**src/rtl/connect4_pkg.sv**
```systemverilog
// Shared Connect-4 definitions: cell codes, default board size, FSM states and cell indexing.
package connect4_pkg;

  localparam int unsigned DEF_ROWS = 6;
  localparam int unsigned DEF_COLS = 7;

  typedef logic [1:0] cell_t;

  localparam cell_t CELL_EMPTY = 2'b00;
  localparam cell_t CELL_P1    = 2'b01;
  localparam cell_t CELL_P2    = 2'b10;

  typedef enum logic [1:0] {
    IDLE,
    SCAN,
    SETTLE,
    LOCKED
  } state_t;

  // LSB of cell (r,c) in the packed board vector; row 0 is the bottom row.
  function automatic int unsigned cell_lsb(input int unsigned r, input int unsigned c,
                                           input int unsigned cols);
    return 2 * (cols * r + c);
  endfunction

  function automatic cell_t other_player(input cell_t p);
    return (p == CELL_P1) ? CELL_P2 : CELL_P1;
  endfunction

endpackage

```
**src/rtl/connect4_grid.sv**
```systemverilog
// Connect-4 board writer: takes column drops, applies gravity one row per cycle,
// alternates players and locks the board when the Scoreboard reports a result.
module connect4_grid
  import connect4_pkg::*;
#(
  parameter int unsigned ROWS          = DEF_ROWS,
  parameter int unsigned COLS          = DEF_COLS,
  parameter int unsigned COL_W         = 3,
  parameter int unsigned SETTLE_CYCLES = 3
) (
  input  logic                     clock,
  input  logic                     reset,
  input  logic                     new_round,
  input  logic                     move_valid,
  input  logic [COL_W-1:0]         move_col,
  output logic                     move_ready,
  input  logic [1:0]               winner,
  output logic [2*ROWS*COLS-1:0]   game_status,
  output logic                     grid_full,
  output logic [1:0]               current_player,
  output logic                     move_accepted,
  output logic                     move_rejected,
  output logic                     round_over
);

  localparam int unsigned BOARD_W = 2 * ROWS * COLS;
  localparam int unsigned IDX_W   = $clog2(BOARD_W);
  localparam int unsigned ROW_W   = (ROWS > 1) ? $clog2(ROWS) : 1;
  localparam int unsigned CNT_W   = $clog2(SETTLE_CYCLES + 1);

  state_t               state_q, state_d;
  logic [ROW_W-1:0]     row_q, row_d;
  logic [COL_W-1:0]     col_q, col_d;
  logic [CNT_W-1:0]     cnt_q, cnt_d;
  logic [BOARD_W-1:0]   board_d;
  logic                 full_d;
  cell_t                player_d, start_q, start_d;
  logic                 accepted_d, rejected_d, round_over_d;

  logic [IDX_W-1:0]     scan_idx;
  logic                 scan_empty, scan_top, settle_done, col_bad, handshake;

  assign scan_idx    = IDX_W'(cell_lsb(32'(row_q), 32'(col_q), COLS));
  assign scan_empty  = (game_status[scan_idx +: 2] == CELL_EMPTY);
  assign scan_top    = (row_q == ROW_W'(ROWS - 1));
  assign settle_done = (cnt_q == CNT_W'(SETTLE_CYCLES - 1));
  assign col_bad     = (32'(move_col) >= COLS);
  assign handshake   = move_valid && move_ready;

  // State and datapath registers
  always_ff @(posedge clock or posedge reset) begin
    if (reset) begin
      state_q        <= IDLE;
      row_q          <= '0;
      col_q          <= '0;
      cnt_q          <= '0;
      game_status    <= '0;
      grid_full      <= 1'b0;
      current_player <= CELL_P1;
      start_q        <= CELL_P1;
      move_accepted  <= 1'b0;
      move_rejected  <= 1'b0;
      round_over     <= 1'b0;
    end else begin
      state_q        <= state_d;
      row_q          <= row_d;
      col_q          <= col_d;
      cnt_q          <= cnt_d;
      game_status    <= board_d;
      grid_full      <= full_d;
      current_player <= player_d;
      start_q        <= start_d;
      move_accepted  <= accepted_d;
      move_rejected  <= rejected_d;
      round_over     <= round_over_d;
    end
  end

  // Next-state logic; new_round overrides every transition
  always_comb begin
    state_d = state_q;
    unique case (state_q)
      IDLE:    if (handshake && !col_bad) state_d = SCAN;
      SCAN: begin
        if (scan_empty)    state_d = SETTLE;
        else if (scan_top) state_d = IDLE;
      end
      SETTLE: begin
        if (settle_done) state_d = (winner != 2'b00 || grid_full) ? LOCKED : IDLE;
      end
      LOCKED:  state_d = LOCKED;
      default: state_d = IDLE;
    endcase
    if (new_round) state_d = IDLE;
  end

  // Datapath next values and the combinational ready
  always_comb begin
    row_d        = row_q;
    col_d        = col_q;
    cnt_d        = cnt_q;
    board_d      = game_status;
    player_d     = current_player;
    start_d      = start_q;
    accepted_d   = 1'b0;
    rejected_d   = 1'b0;
    round_over_d = round_over;
    full_d       = 1'b1;
    move_ready   = (state_q == IDLE) && !new_round;

    unique case (state_q)
      IDLE: begin
        if (handshake) begin
          col_d      = move_col;
          row_d      = '0;
          rejected_d = col_bad;
        end
      end
      SCAN: begin
        if (scan_empty) begin
          board_d[scan_idx +: 2] = current_player;
          accepted_d             = 1'b1;
          cnt_d                  = '0;
        end else if (scan_top) begin
          rejected_d = 1'b1;
        end else begin
          row_d = row_q + ROW_W'(1);
        end
      end
      SETTLE: begin
        if (settle_done) begin
          if (winner != 2'b00 || grid_full) round_over_d = 1'b1;
          else                              player_d     = other_player(current_player);
        end else begin
          cnt_d = cnt_q + CNT_W'(1);
        end
      end
      default: ;
    endcase

    if (new_round) begin
      board_d      = '0;
      round_over_d = 1'b0;
      accepted_d   = 1'b0;
      rejected_d   = 1'b0;
      start_d      = other_player(start_q);
      player_d     = other_player(start_q);
    end

    // Under gravity the board is full exactly when the top row is
    for (int unsigned c = 0; c < COLS; c++) begin
      if (board_d[IDX_W'(cell_lsb(ROWS - 1, c, COLS)) +: 2] == CELL_EMPTY) full_d = 1'b0;
    end
  end

endmodule

```
**config.mk**
```make
export PLATFORM = ihp-sg13g2
export DESIGN_NAME = connect4_grid
export DESIGN_NICKNAME = d
export VERILOG_FILES = /design/src/rtl/connect4_pkg.sv /design/src/rtl/connect4_grid.sv
export SDC_FILE = /design/constraint.sdc
export NUM_CORES = 1
export LEC_CHECK = 0
export BUFFER_PORTS_ARGS = -buffer_cell sg13g2_buf_1
export CORE_ASPECT_RATIO = 0.7
export CORE_MARGIN = 20
export CORE_UTILIZATION = 60
export DETAILED_ROUTE_END_ITERATION = 16
export GPL_TIMING_DRIVEN = 0
export PLACE_DENSITY = 0.9
export SLEW_MARGIN = 20
export SYNTH_ARGS = -nofsm -noshare
export SYNTH_HDL_FRONTEND = slang
export SYNTH_SLANG_ARGS = --single-unit
```
**constraint.sdc**
```tcl
create_clock -name clock -period 3.72 [get_ports clock]
set_input_delay 0.186 -clock clock [delete_from_list [all_inputs] [get_ports clock]]
set_output_delay 0.186 -clock clock [all_outputs]
set_load 0.005 [all_outputs]
```
**ihp-sg13g2_excerpts/config.mk**
```make
# From ihp-sg13g2/config.mk (excerpt)
# The design's config.mk overrides what is set with ?=.
export DONT_USE_CELLS += \
sg13g2_lgcp_1 \
sg13g2_sighold \
sg13g2_slgcp_1 \
sg13g2_dfrbp_2
export IO_PLACER_V ?= Metal2
export IO_PLACER_H ?= Metal3
export CORE_MARGIN ?= 17.5
export PLACE_DENSITY ?= 0.65
export MIN_ROUTING_LAYER    ?= Metal2
export MAX_ROUTING_LAYER    ?= Metal5
```
**ihp-sg13g2_excerpts/tech.lef**
```lef
# From ihp-sg13g2/lef/sg13g2_tech.lef (excerpt)
LAYER Metal2
  TYPE ROUTING ;
  DIRECTION VERTICAL ;
  PITCH 0.48 ;
  WIDTH 0.20 ;
END Metal2
LAYER Metal3
  TYPE ROUTING ;
  DIRECTION HORIZONTAL ;
  PITCH 0.42 ;
  WIDTH 0.20 ;
END Metal3
LAYER Metal4
  TYPE ROUTING ;
  DIRECTION VERTICAL ;
  PITCH 0.48 ;
  WIDTH 0.20 ;
END Metal4
LAYER Metal5
  TYPE ROUTING ;
  DIRECTION HORIZONTAL ;
  PITCH 0.42 ;
  WIDTH 0.20 ;
END Metal5
# From ihp-sg13g2/lef/sg13g2_stdcell.lef (excerpt)
SITE CoreSite
  CLASS CORE ;
  SIZE 0.48 BY 3.78 ;
END CoreSite
```
**ihp-sg13g2_excerpts/setRC.tcl**
```tcl
# From ihp-sg13g2/setRC.tcl (excerpt)
# Resistance in kohm and capacitance in pF, per um of wire. Final timing uses extracted values instead.
set_layer_rc -layer Metal2 -resistance 2.53519E-03 -capacitance 1.69121E-04
set_layer_rc -layer Metal3 -resistance 1.54329E-03 -capacitance 1.82832E-04
set_layer_rc -layer Metal4 -resistance 6.31424E-04 -capacitance 1.66454E-04
set_layer_rc -layer Metal5 -resistance 6.84051E-04 -capacitance 8.57431E-05
set_wire_rc -signal -resistance 2.07259E-03 -capacitance 1.73072E-04
set_wire_rc -clock -resistance 2.48603E-03 -capacitance 1.44812E-04
```
**ihp-sg13g2_excerpts/cells.lib**
```liberty
/* Parts of the Liberty data used for synthesis and timing (excerpt, values as in the source).
   Cells: for some kinds of gate, the type with the most instances after synthesis of run 1. Some
   cells of the worst setup path after layout of run 1 are included. Delay tables are given for some
   arcs of that path, cut to the rows and columns near its slews and loads. Further tables are
   examples, with their first few index points only. Everything else is left out. */
/* ihp-sg13g2/lib/sg13g2_stdcell_typ_1p20V_25C.lib */
library (sg13g2_stdcell_typ_1p20V_25C) {
  delay_model : table_lookup;
  capacitive_load_unit (1,pf);
  leakage_power_unit : "1pW";
  time_unit : "1ns";
  voltage_unit : "1V";
  input_threshold_pct_fall : 50;
  input_threshold_pct_rise : 50;
  nom_temperature : 25;
  nom_voltage : 1.2;
  output_threshold_pct_fall : 50;
  output_threshold_pct_rise : 50;
  slew_lower_threshold_pct_fall : 20;
  slew_lower_threshold_pct_rise : 20;
  slew_upper_threshold_pct_fall : 80;
  slew_upper_threshold_pct_rise : 80;
  operating_conditions (sg13g2_stdcell_typ_1p20V_25C) {
    process : 1;
    temperature : 25;
    voltage : 1.2;
  }
  power_lut_template (POWER_7x7ds1) {
    variable_1 : input_transition_time;
    variable_2 : total_output_net_capacitance;
  }
  lu_table_template (TIMING_DELAY_7x7ds1) {
    variable_1 : input_net_transition;
    variable_2 : total_output_net_capacitance;
  }
  power_lut_template (passive_POWER_7x1ds1) {
    variable_1 : input_transition_time;
  }
  cell (sg13g2_a21oi_1) {
    area : 9.072;
    cell_leakage_power : 114.477;
    pin (Y) {
      direction : "output";
      function : "!((A1*A2)+B1)";
      max_capacitance : 0.3;
    }
    pin (A1) {
      direction : "input";
      capacitance : 0.00301392;
    }
    pin (A2) {
      direction : "input";
      capacitance : 0.00304949;
    }
    pin (B1) {
      direction : "input";
      capacitance : 0.00287829;
    }
  }
  cell (sg13g2_a21oi_2) {
    area : 14.5152;
    pin (Y) {
      direction : "output";
      function : "!((A1*A2)+B1)";
      max_capacitance : 0.6;
      timing () {
        related_pin : "A2";
        timing_sense : negative_unate;
        timing_type : combinational;
        cell_rise (TIMING_DELAY_7x7ds1) {
          index_1 ("0.0186, 0.0966, 0.174");
          index_2 ("0.001, 0.0468");
          values ( \
            "0.0509954, 0.185723", \
            "0.0785486, 0.218856", \
            "0.0945351, 0.246691" \
          );
        }
      }
    }
    pin (A1) {
      direction : "input";
      capacitance : 0.00581304;
    }
    pin (A2) {
      direction : "input";
      capacitance : 0.00608028;
    }
    pin (B1) {
      direction : "input";
      capacitance : 0.00564011;
    }
  }
  cell (sg13g2_buf_1) {
    area : 7.2576;
    pin (X) {
      direction : "output";
      function : "A";
      max_capacitance : 0.3;
      timing () {
        related_pin : "A";
        timing_sense : positive_unate;
        timing_type : combinational;
        cell_rise (TIMING_DELAY_7x7ds1) {
          index_1 ("0.0186, 0.0966");
          index_2 ("0.0234, 0.039, 0.0648, 0.108");
          values ( \
            "0.115315, 0.158891, 0.230819, 0.350969", \
            "0.149228, 0.192875, 0.26469, 0.385024" \
          );
        }
      }
    }
    pin (A) {
      direction : "input";
      capacitance : 0.00226339;
    }
  }
  cell (sg13g2_dfrbpq_1) {
    area : 48.9888;
    cell_leakage_power : 510.516;
    pin (Q) {
      direction : "output";
      function : "IQ";
      max_capacitance : 0.3;
      timing () {
        related_pin : "CLK";
        timing_sense : non_unate;
        timing_type : rising_edge;
        cell_rise (TIMING_DELAY_7x7ds1) {
          index_1 ("0.0186, 0.0966");
          index_2 ("0.001, 0.0234");
          values ( \
            "0.156312, 0.221556", \
            "0.193883, 0.259702" \
          );
        }
      }
    }
    pin (CLK) {
      direction : "input";
      capacitance : 0.00276968;
      internal_power () {
        rise_power (passive_POWER_7x1ds1) {
          index_1 ("0.0186, 0.0966");
          values ( \
            "0.0110468, 0.0106605" \
          );
        }
      }
    }
    pin (D) {
      direction : "input";
      capacitance : 0.00141962;
    }
    pin (RESET_B) {
      direction : "input";
      capacitance : 0.00508666;
    }
    ff (IQ,IQN) {
      clear : "RESET_B'";
      clocked_on : "CLK";
      next_state : "D";
    }
  }
  cell (sg13g2_nand2_1) {
    area : 7.2576;
    cell_leakage_power : 81.2456;
    pin (Y) {
      direction : "output";
      function : "!(A*B)";
      max_capacitance : 0.3;
    }
    pin (A) {
      direction : "input";
      capacitance : 0.00288593;
    }
    pin (B) {
      direction : "input";
      capacitance : 0.00297812;
    }
  }
  cell (sg13g2_nand3_1) {
    area : 9.072;
    pin (Y) {
      direction : "output";
      function : "!(A*B*C)";
      max_capacitance : 0.3;
      timing () {
        related_pin : "A";
        timing_sense : negative_unate;
        timing_type : combinational;
        cell_fall (TIMING_DELAY_7x7ds1) {
          index_1 ("0.0966, 0.174");
          index_2 ("0.001, 0.0234, 0.039");
          values ( \
            "0.0694206, 0.217081, 0.310674", \
            "0.0856332, 0.252329, 0.347774" \
          );
        }
      }
    }
    pin (A) {
      direction : "input";
      capacitance : 0.00287977;
    }
    pin (B) {
      direction : "input";
      capacitance : 0.00300949;
    }
    pin (C) {
      direction : "input";
      capacitance : 0.00297917;
    }
  }
  cell (sg13g2_nor2_1) {
    area : 7.2576;
    cell_leakage_power : 82.9235;
    pin (Y) {
      direction : "output";
      function : "!(A+B)";
      max_capacitance : 0.3;
    }
    pin (A) {
      direction : "input";
      capacitance : 0.00304068;
    }
    pin (B) {
      direction : "input";
      capacitance : 0.00291906;
    }
  }
  cell (sg13g2_o21ai_1) {
    area : 9.072;
    cell_leakage_power : 126.64;
    pin (Y) {
      direction : "output";
      function : "!((A1+A2)*B1)";
      max_capacitance : 0.3;
      internal_power () {
        related_pin : "B1";
        rise_power (POWER_7x7ds1) {
          index_1 ("0.0186, 0.0966");
          index_2 ("0.001, 0.0234");
          values ( \
            "0.00172614, 0.00224959", \
            "0.00156982, 0.00200902" \
          );
        }
      }
    }
    pin (A1) {
      direction : "input";
      capacitance : 0.00337155;
    }
    pin (A2) {
      direction : "input";
      capacitance : 0.0033406;
    }
    pin (B1) {
      direction : "input";
      capacitance : 0.00320963;
    }
  }
}
```
# The excerpt's cells in the synthesized netlist of run 1
# synth_cell_usage
cell_type,n,total_area_um2
dfrbpq_1,102,4996.9
o21ai_1,96,870.9
nand2_1,96,696.7
nor2_1,76,551.6
a21oi_1,59,535.2
nand3_1,28,254.0
buf_1,26,188.7
a21oi_2,2,29.0
types not in the excerpt (27),265,2958.7
all cells,750,11081.8

# Slew, load and delay along the final worst setup path of run 1
# With extracted wires. A load is pins plus wire; the timer also models wire resistance, so a delay can differ from the table's value at that load.
# layout_launch
path_kind,flip-flop to flip-flop
launch_clock_arrival_ns,0.3044
# layout_path_arcs
cell_type,pins,edge_in_out,wire_delay_in_ns,input_transition_ns,fanout,load_cap_pF,arc_delay_ns
dfrbpq_1,CLK->Q,rise->rise,0.0000,0.0299,1,0.0100,0.1879
buf_8,A->X,rise->rise,0.0001,0.0500,5,0.0252,0.0806
xor2_1,A->X,rise->rise,0.0002,0.0268,6,0.0493,0.3588
buf_8,A->X,rise->rise,0.0012,0.4237,3,0.0141,0.1745
buf_1,A->X,rise->rise,0.0001,0.0392,8,0.0496,0.1964
buf_8,A->X,rise->rise,0.0006,0.2065,3,0.0205,0.1337
buf_1,A->X,rise->rise,0.0003,0.0324,8,0.0380,0.1618
nand3_1,B->Y,rise->fall,0.0006,0.1602,1,0.0041,0.1149
nand3_1,C->Y,fall->rise,0.0000,0.0734,1,0.0043,0.0635
o21ai_1,A1->Y,rise->fall,0.0000,0.0469,2,0.0127,0.1071
or4_1,C->X,fall->fall,0.0002,0.0991,2,0.0099,0.2272
a21oi_2,A2->Y,fall->rise,0.0000,0.0625,4,0.0377,0.1764
buf_8,A->X,rise->rise,0.0010,0.1854,3,0.0114,0.1251
buf_1,A->X,rise->rise,0.0000,0.0276,8,0.0504,0.1938
buf_2,A->X,rise->rise,0.0017,0.2101,3,0.0195,0.1555
buf_1,A->X,rise->rise,0.0001,0.0554,8,0.0414,0.1813
nand3_1,A->Y,rise->fall,0.0004,0.1736,1,0.0081,0.1385
a21oi_1,A2->Y,fall->rise,0.0001,0.1359,1,0.0032,0.1056
# layout_capture
t_arrival_ns,3.1939
t_required_ns,3.8864
setup_slack_ns,0.6924

==> metrics.csv, run 1 <==
metric,value,unit
p_int,2940,uW
nets,932,
p_leak,0.381,uW
drv_slew,0,
syn_nets,759,
cts_buffer_depth,2,
dp_hpwl,23800,um
r2r_slack,0.69,ns
initial_utilization,62.3,%
synth_area_leaders,"dfrbpq_1 45%, o21ai_1 7.9%, nand2_1 6.3%, nor2_1 5.0%, a21oi_1 4.8%",
grt_pass1_vias,6412,
row_count,29,
ys_warn_count,1,
layout_commonest_cell,buf_1,
viasPerCell,7.04,
hold_class,input port to register,
drcViolationCount,0,
core_area,17800,sq um
syn_avg_cell_area,14.8,sq um
n_fill_cell,803,
die_w,202,um
regToRegEndpoint,game_status[5],
cts_buffers,17,
antenna_found_initial,0,
critPathLaunchType,register,
netlist_instances,750,
port_buffers,98,
crit_arrival,3.19,ns
fin_area,13000,sq um
wl,30100,um
taps,0,
io-pin-count,100,
root_buffer,buf_8,
fmax,330,MHz
layout_common_cells,"180 x buf_1, 102 x dfrbpq_1, 96 x o21ai_1, 96 x nand2_1, 76 x nor2_1",
cp_max_fo,8,
powerDensity,352,nW/um^2
synth_top_area_share,45.1,%
rsz0062_at_grt,false,
synth_area,11100,sq um
cts_resized,0,
synth.distinct_cells,35,
holdBufCountCts,0,
ys_ff_latch,102,
syn_to_final_growth,17.3,%
grt_max_degree,17,
hold_violations,0,
clkTransAtPathRegs,0.03,ns
clockPowerShare,21.6,%
p_sw,1640,uW
hold_depth,3,
pwr-share-comb,43.2,%
h-tree-depth,4,
violations,max-fanout violations,
synthFlopType,dfrbpq_1,
first_iter_violations,523,
synth_top_area_cell,dfrbpq_1,
reg2regPathDepth,17,
route.layer.metal2.wl,12100,um
cap_violations,0,
setup_viol,0,
finClkSkew,0.0116,ns
drive_gt1_share,6.34,%
die-area,31100,sq um
hold_start,move_col[0],
crit_required,3.89,ns
ir_worst_vdd,8.31,mV
grt_overflow,0,
drtAntennaViolNets,0,
startpoint,col_q[1],
dp_cells,904,
period_share,81.4,%
antennaDiodeCount,0,
firstDrtPassIters,4,
tightestPinTransition,0.672,ns
finalNonFillerCells,931,
wire_per_inst,32.3,um
place_congestion,0.655,
route.metal4.wl,2310,um
utilization,73.1,%
rr_startpoint,col_q[1],
ys_seq_area_share,45.1,%
grt_pass1_wl,45400,um
clk_latency,0.30,ns
slew_headroom,73.2,%
outcome,finished with violations,
fp.dieH,154,um
grt_use_total,12.8,%
top_layer,Metal5,
fin_tns_setup,0,ns
seq_power_share,35.3,%
drv_fanout,1,
criticalPathCategory,register to register,
finalCriticalPeriod,3.03,ns
endpoint_kind,register,
whs_endpoint,col_q[0],
p_sw_share,35.8,%
via_count,6556,
cts_tree,done,
cts_setup_buffers,0,
cts.sinks,102,
metal3_length,14600,um
placed_area,12200,sq um
## power by group through the flow
| stage | Sequential (uW) | Combinational [uW] | Clock (uW) |
|---|---|---|---|
| 6_report | 1610 | 1970 | 986 |
| 5_1_grt | 1620 | 2060 | 1030 |
| 4_1_cts | 1610 | 1890 | 990 |
| 3_5_place_dp | 1630 | 1880 | 0 |
| 3_3_place_gp | 1630 | 1770 | 0 |
| 2_1_floorplan | 1630 | 1330 | 0 |
## critical path, cell delays in order (launching register included)
cell and delay (ns):
dfrbpq_1 0.19, buf_8 0.08, xor2_1 0.36, buf_8 0.17, buf_1 0.20, buf_8 0.13
buf_1 0.16, nand3_1 0.11, nand3_1 0.06, o21ai_1 0.11, or4_1 0.23, a21oi_2 0.18
buf_8 0.13, buf_1 0.19, buf_2 0.16, buf_1 0.18, nand3_1 0.14, a21oi_1 0.11
## routing by layer
metal	up-vias	global-route usage (%)
Metal5	-	1.16
Metal4	72	0.690
Metal3	488	22.3
Metal2	2963	27.7
Metal1	3033	-
## cell families (layout without fill, tap and decap cells)
family	after synthesis	count (layout)	share of synthesized area (%)
muxes	20	20	3.81
DFF	102	102	45.1
xor gates and xnor gates	7	7	0.917
and+or+nand+nor	321	321	24.9
AOI/OAI and AO/OA	198	198	17.6
buffers and inverters	102	283	7.63
## worst max-delay path by stage
stage / end / slack, ns
2_1_floorplan: cnt_q[0] / 1.57
3_3_place_gp: grid_full / 0.95
3_5_place_dp: game_status[5] / 0.82
4_1_cts: game_status[81] / 0.78
5_1_grt: game_status[4] / 0.57
6_report: game_status[5] / 0.69
## metrics by stage
stage / hold slack, ns / setup WS, ns / power, uW
6_report: 0.0540 / 0.692 / 4570
5_1_grt: 0.0301 / 0.572 / 4710
4_1_cts: 0.0386 / 0.779 / 4490
3_5_place_dp: 0.291 / 0.817 / 3500
3_3_place_gp: 0.276 / 0.946 / 3400
2_1_floorplan: 0.269 / 1.57 / 2960
## cells in the mapped netlist, types with 16 or more instances
| master | number |
|---|---|
| o21ai_1 | 96 |
| nand2_1 | 96 |
| buf_1 | 26 |
| inv_1 | 49 |
| dfrbpq_1 | 102 |
| nand3_1 | 28 |
| or2_1 | 23 |
| nor2_1 | 76 |
| a21oi_1 | 59 |
| a22oi_1 | 16 |
| nand4_1 | 23 |
| mux2_1 | 17 |
| nor3_1 | 20 |
## area by class of cell
cell class | instances | area, sq um | area share, %
repair buffers | 154 | 1120 | 8.59
plain buffers | 53 | 579 | 4.45
multi-input cells | 546 | 5240 | 40.3
flip-flops and latches | 102 | 5000 | 38.4
clock inverters | 10 | 54.4 | 0.419
inverters | 49 | 267 | 2.05
clock buffers | 17 | 749 | 5.76
## sequential cells by signal (all words and copies together) (netlist names), 2 cells and up
name and cells:
game_status 84, col_q 3, row_q 3, cnt_q 2, current_player 2, start_q 2, state_q 2
(Power assumes the default switching activity.)
==> run 2, diff against run 1 <==
--- a/config.mk
+++ b/config.mk
@@ -8,10 +8,10 @@
 export BUFFER_PORTS_ARGS = -buffer_cell sg13g2_buf_1
 export CORE_ASPECT_RATIO = 0.7
 export CORE_MARGIN = 20
-export CORE_UTILIZATION = 60
+export CORE_UTILIZATION = 58
 export DETAILED_ROUTE_END_ITERATION = 16
 export GPL_TIMING_DRIVEN = 0
-export PLACE_DENSITY = 0.9
+export PLACE_DENSITY = 0.87
 export SLEW_MARGIN = 20
 export SYNTH_ARGS = -nofsm -noshare
 export SYNTH_HDL_FRONTEND = slang
==> constraint.sdc (replaced) <==
create_clock -name clock -period 2.99 [get_ports clock]
set_input_delay 0.1495 -clock clock [delete_from_list [all_inputs] [get_ports clock]]
set_output_delay 0.1495 -clock clock [all_outputs]
set_load 0.005 [all_outputs]
==> run 2 against run 1 <==
Against the previous run:
- the run still ends with max-fanout violations unresolved
- maximum frequency is 3.0% higher
- clock skew is 0.0050 ns lower
- worst hold slack worse by 0.035 ns
- register-to-register slack worse by 0.64 ns
- sequential cell count stayed put
- non-clock buffer count is 4 higher
- clock power is 26% higher
==> metrics.csv, run 2 (synthesis results as in run 1) <==
metric,value,unit
drive_gt1_share,6.63,%
layout_commonest_cell,buf_1,
crit_top_cell,buf_2,
fp.dieH,156,um
cp_max_fo,8,
fmax,340,MHz
finalCriticalPeriod,2.94,ns
rsz0062_at_grt,false,
path_cells,buf_8 -> buf_2 -> buf_1 -> buf_2 -> buf_1 -> nand3_1 -> a22oi_1 -> o21ai_1 -> a21oi_1 -> or3_1 -> a21oi_2 -> buf_8 -> buf_2 -> buf_2 -> buf_1 -> nand3_1 -> a21oi_1,
rr_startpoint,row_q[0],
row_count,29,
power,5800,uW
finalNonFillerCells,935,
grt_pass1_vias,6617,
viasPerCell,7.20,
criticalPathCategory,register to register,
dp_hpwl,25000,um
cap_violations,0,
critPathLaunchType,register,
violations,max-fanout violations,
syn_to_final_growth,17.8,%
root_buffer,buf_8,
firstDrtPassIters,5,
drcViolationCount,0,
cts.sinks,102,
fin_tns_setup,0,ns
endpoint,game_status[5],
wire_per_inst,33.7,um
taps,0,
clockPowerShare,21.3,%
crit_required,3.16,ns
outcome,finished with violations,
drtAntennaViolNets,0,
grt_pass1_wl,47300,um
regToRegEndpoint,game_status[5],
grt_overflow,0,
clk_latency,0.30,ns
pwr-share-comb,44.1,%
powerDensity,444,nW/um^2
p_sw_share,36.4,%
hold_violations,0,
dp_cells,904,
core_area,18000,sq um
tightestPinTransition,0.757,ns
nets,936,
startpoint,row_q[0],
drv_slew,0,
finClkSkew,0.00663,ns
largest-register,game_status,
die_w,205,um
setup_viol,0,
crit_path_max_incr_delay,0.36,ns
place_congestion,0.695,
largest_reg_flops,84,
top_regs,"game_status: 84 flops, col_q: 3 flops, row_q: 3 flops",
die-area,31900,sq um
drv_fanout,1,
antenna_found_initial,0,
p_sw,2110,uW
wl,31500,um
cts_buffer_depth,2,
worst_hold_slack,0.0192,ns
p_int,3680,uW
antennaDiodeCount,0,
p_leak,0.389,uW
cts_tree,done,
r2r_slack,0.05,ns
crit_arrival,3.11,ns
grt_max_degree,17,
period_share,98.3,%
slowest_stage,a22oi_1,
slew_headroom,69.8,%
io-pin-count,100,
clkTransAtPathRegs,0.03,ns
port_buffers,98,
layout_common_cells,"181 x buf_1, 102 x dfrbpq_1, 96 x o21ai_1, 96 x nand2_1, 76 x nor2_1",
endpoint_kind,register,
first_iter_violations,634,
seq_power_share,34.6,%
ir_worst_vdd,12.3,mV
grt_use_total,13.1,%
initial_utilization,61.4,%
hold_class,input port to register,
reg2regPathDepth,17,
via_count,6730,
h-tree-depth,4,
cts_buffers,17,
run 2: routing by layer:
| metal | track usage (%) | part of all wire, % | routed length, um | up-vias |
|---|---|---|---|---|
| Metal1 | - | - | - | 3036 |
| Metal3 | 22.3 | 46 | 14600 | 535 |
| Metal4 | 1.69 | 9.6 | 3030 | 101 |
| Metal5 | 0.806 | 3.3 | 1050 | - |
| Metal2 | 28.2 | 41 | 12800 | 3058 |
run 2: worst min-delay path by stage:
stage	slack (ns)	from	to	depth (start not counted)
finish	0.02	move_col[2]	col_q[2]	3
global route	0.009	move_col[2]	col_q[2]	3
CTS	0.002	move_col[2]	col_q[2]	3
detailed placement	0.28	round_over	round_over	2
global placement	0.27	round_over	round_over	2
floorplan	0.25	move_col[0]	col_q[0]	2
run 2: metrics by stage:
| step | worst slack [ns] | instance area (sq um) | utilization [%] |
|---|---|---|---|
| after floorplan | 0.878 | 11100 | - |
| final | 0.0505 | 13100 | 72.3 |
| after detailed placement | 0.0681 | 12200 | 67.6 |
| after global routing | 0.0610 | 13100 | 72.3 |
| after global placement | 0.286 | 11800 | 65.3 |
| after CTS | 0.0466 | 13000 | 72.1 |
run 2: what timing repair did:
action,4_1_cts,5_1_grt
gates resized for setup,0,2
endpoints found under the setup margin,0,19
hold buffers,0,0
setup buffers,0,4
run 2: power by group through the flow:
| stage | combinational (uW) | sequential (uW) | clock (uW) |
|---|---|---|---|
| 2_1_floorplan | 1650 | 2020 | 0 |
| 3_3_place_gp | 2190 | 2030 | 0 |
| 3_5_place_dp | 2360 | 2020 | 0 |
| 4_1_cts | 2380 | 2000 | 1240 |
| 5_1_grt | 2640 | 2010 | 1290 |
| 6_report | 2560 | 2010 | 1240 |
run 2: area by class of cell:
cell class / count / area [sq um]
Sequential cell: 102 / 5000
Buffer: 53 / 579
Timing Repair Buffer: 158 / 1170
Multi-Input combinational cell: 546 / 5240
Clock inverter: 10 / 54.4
Fill cell: 837 / 5000
Inverter: 49 / 267
Clock buffer: 17 / 749
run 2: critical path, delay by kind of cell (launching register included):
kind	cells	cell delay [ns]
AO/OA/AOI/OAI	5	0.94
buffers and inverters	9	1.25
flip-flops	1	0.19
AND/OR/NAND/NOR	3	0.42
==> run 3, diff against run 2 <==
--- a/config.mk
+++ b/config.mk
@@ -10,6 +10,7 @@
 export CORE_MARGIN = 20
 export CORE_UTILIZATION = 58
 export DETAILED_ROUTE_END_ITERATION = 16
+export GPL_ROUTABILITY_DRIVEN = 0
 export GPL_TIMING_DRIVEN = 0
 export PLACE_DENSITY = 0.87
 export SLEW_MARGIN = 20
==> constraint.sdc (replaced) <==
create_clock -name clock -period 3.1 [get_ports clock]
set_input_delay 0.155 -clock clock [delete_from_list [all_inputs] [get_ports clock]]
set_output_delay 0.155 -clock clock [all_outputs]
set_load 0.005 [all_outputs]
==> run 3 against run 2 <==
Against the previous run:
- the run still ends with max-fanout violations unresolved
- register-to-register slack improved by 0.07 ns
- combinational power fell by 4%
- setup slack improved by 0.073 ns
- cell area barely moved
- critical endpoint unchanged
- highest routed layer unchanged
==> metrics.csv, run 3 (synthesis results as in run 1) <==
metric,value,unit
p_sw,2040,uW
drv_slew,0,
largest_reg_flops,84,
hold_violations,0,
fin_tns_setup,0,ns
cts.sinks,102,
fp.dieH,156,um
ir_worst_vdd,12.1,mV
top_regs,"game_status: 84 flops, col_q: 3 flops, row_q: 3 flops",
layout_common_cells,"182 x buf_1, 102 x dfrbpq_1, 96 x o21ai_1, 96 x nand2_1, 76 x nor2_1",
syn_to_final_growth,17.8,%
clk_latency,0.30,ns
crit_required,3.27,ns
root_buffer,buf_8,
setup_viol,0,
firstDrtPassIters,5,
core_area,18000,sq um
via_count,6724,
pwr-share-comb,44.1,%
port_buffers,98,
period_share,96.0,%
viasPerCell,7.19,
tightestPinTransition,0.772,ns
p_leak,0.390,uW
hold_class,input port to register,
grt_use_total,13.1,%
r2r_slack,0.12,ns
drive_gt1_share,6.52,%
cts_buffers,17,
p_int,3550,uW
initial_utilization,61.4,%
grt_pass1_vias,6617,
outcome,finished with violations,
taps,0,
rsz0062_at_grt,false,
p_sw_share,36.5,%
cp_max_fo,8,
largest-register,game_status,
first_iter_violations,635,
powerDensity,429,nW/um^2
wire_per_inst,33.6,um
h-tree-depth,4,
drtAntennaViolNets,0,
die_w,205,um
clkTransAtPathRegs,0.03,ns
fin_area,13100,sq um
io-pin-count,100,
dp_hpwl,25000,um
die-area,31900,sq um
antenna_found_initial,0,
cts_buffer_depth,2,
route.layer.metal2.wl,12700,um
finClkSkew,0.00683,ns
clockPowerShare,21.3,%
cts_tree,done,
grt_max_degree,17,
crit_arrival,3.15,ns
seq_power_share,34.6,%
critPathLaunchType,register,
metal3_length,14600,um
violations,max-fanout violations,
drcViolationCount,0,
slew_headroom,69.2,%
grt_overflow,0,
finalCriticalPeriod,2.98,ns
layout_commonest_cell,buf_1,
route.metal4.wl,3050,um
cap_violations,0,
holdBufCountCts,0,
drv_fanout,1,
wl,31500,um
row_count,29,
endpoint_kind,register,
nets,936,
grt_pass1_wl,47300,um
placed_area,12200,sq um
antennaDiodeCount,0,
criticalPathCategory,register to register,
fmax,336,MHz
==> run 3: cell types whose count changed in the layout (fill, tap and decap cells not counted) <==
cell / previous run / this run
buf_1: 181 / 182
buf_2: 14 / 13
==> run 3: worst max-delay path, cell delays in order (launching register included) <==
cell and delay [ns]:
dfrbpq_1 0.19, buf_8 0.09, buf_2 0.11, buf_1 0.19
buf_2 0.14, buf_1 0.21, nand3_1 0.19, a22oi_1 0.35
o21ai_1 0.17, a21oi_1 0.18, or3_1 0.15, a21oi_2 0.12
buf_8 0.11, buf_1 0.17, buf_2 0.14, buf_1 0.16
nand3_1 0.09, a21oi_1 0.10
==> run 3: cell type report <==
cell class                      instances  area [sq um]
Clock buffer                           17           749
Clock inverter                         10          54.4
Inverter                               49           267
Timing Repair Buffer                  158          1160
Fill cell                             835          5000
Sequential cell                       102          5000
Multi-Input combinational cell        546          5240
Buffer                                 53           579
==> run 3: path summary, 6_finish.rpt <==
| kind | endpoint | cells after the start | from |
|---|---|---|---|
| max in group asynchronous | game_status[58] | 6 | reset |
| hold / removal | col_q[2] | 3 | move_col[2] |
| min in group asynchronous | row_q[1] | 4 | reset |
| hold reg to reg | round_over | 2 | round_over |
| setup reg to reg | game_status[5] | 17 | row_q[0] |
| setup / recovery | game_status[5] | 17 | row_q[0] |
==> run 3: repair_timing <==
item,in CTS,in global routing
setup buffers,0,4
gates resized for setup,0,1
setup endpoints to repair,0,4
==> run 3: routing by layer <==
layer	up-vias	track usage [%]	part of all wire [%]
Metal3	520	22.3	47
Metal5	-	0.806	3.5
Metal4	112	1.69	9.7
Metal1	3038	-	-
Metal2	3054	28.2	40
==> run 3: through the flow <==
stage	hold WS, ns	worst slack, ns	instances	total power [uW]	utilization (%)
4_1_cts	0.00794	0.157	931	5420	72.1
3_3_place_gp	0.274	0.391	848	4070	65.3
3_5_place_dp	0.278	0.178	904	4230	67.6
2_1_floorplan	0.251	0.982	750	3550	-
5_1_grt	0.0146	0.0969	935	5730	72.3
6_report	0.0254	0.123	935	5600	72.3
==> run 3: power groups by stage <==
stage / Sequential, uW / Clock [uW] / Combinational (uW)
2_1_floorplan: 1950 / 0 / 1590
3_3_place_gp: 1960 / 0 / 2110
3_5_place_dp: 1950 / 0 / 2270
4_1_cts: 1930 / 1200 / 2290
5_1_grt: 1940 / 1250 / 2550
6_report: 1930 / 1190 / 2470
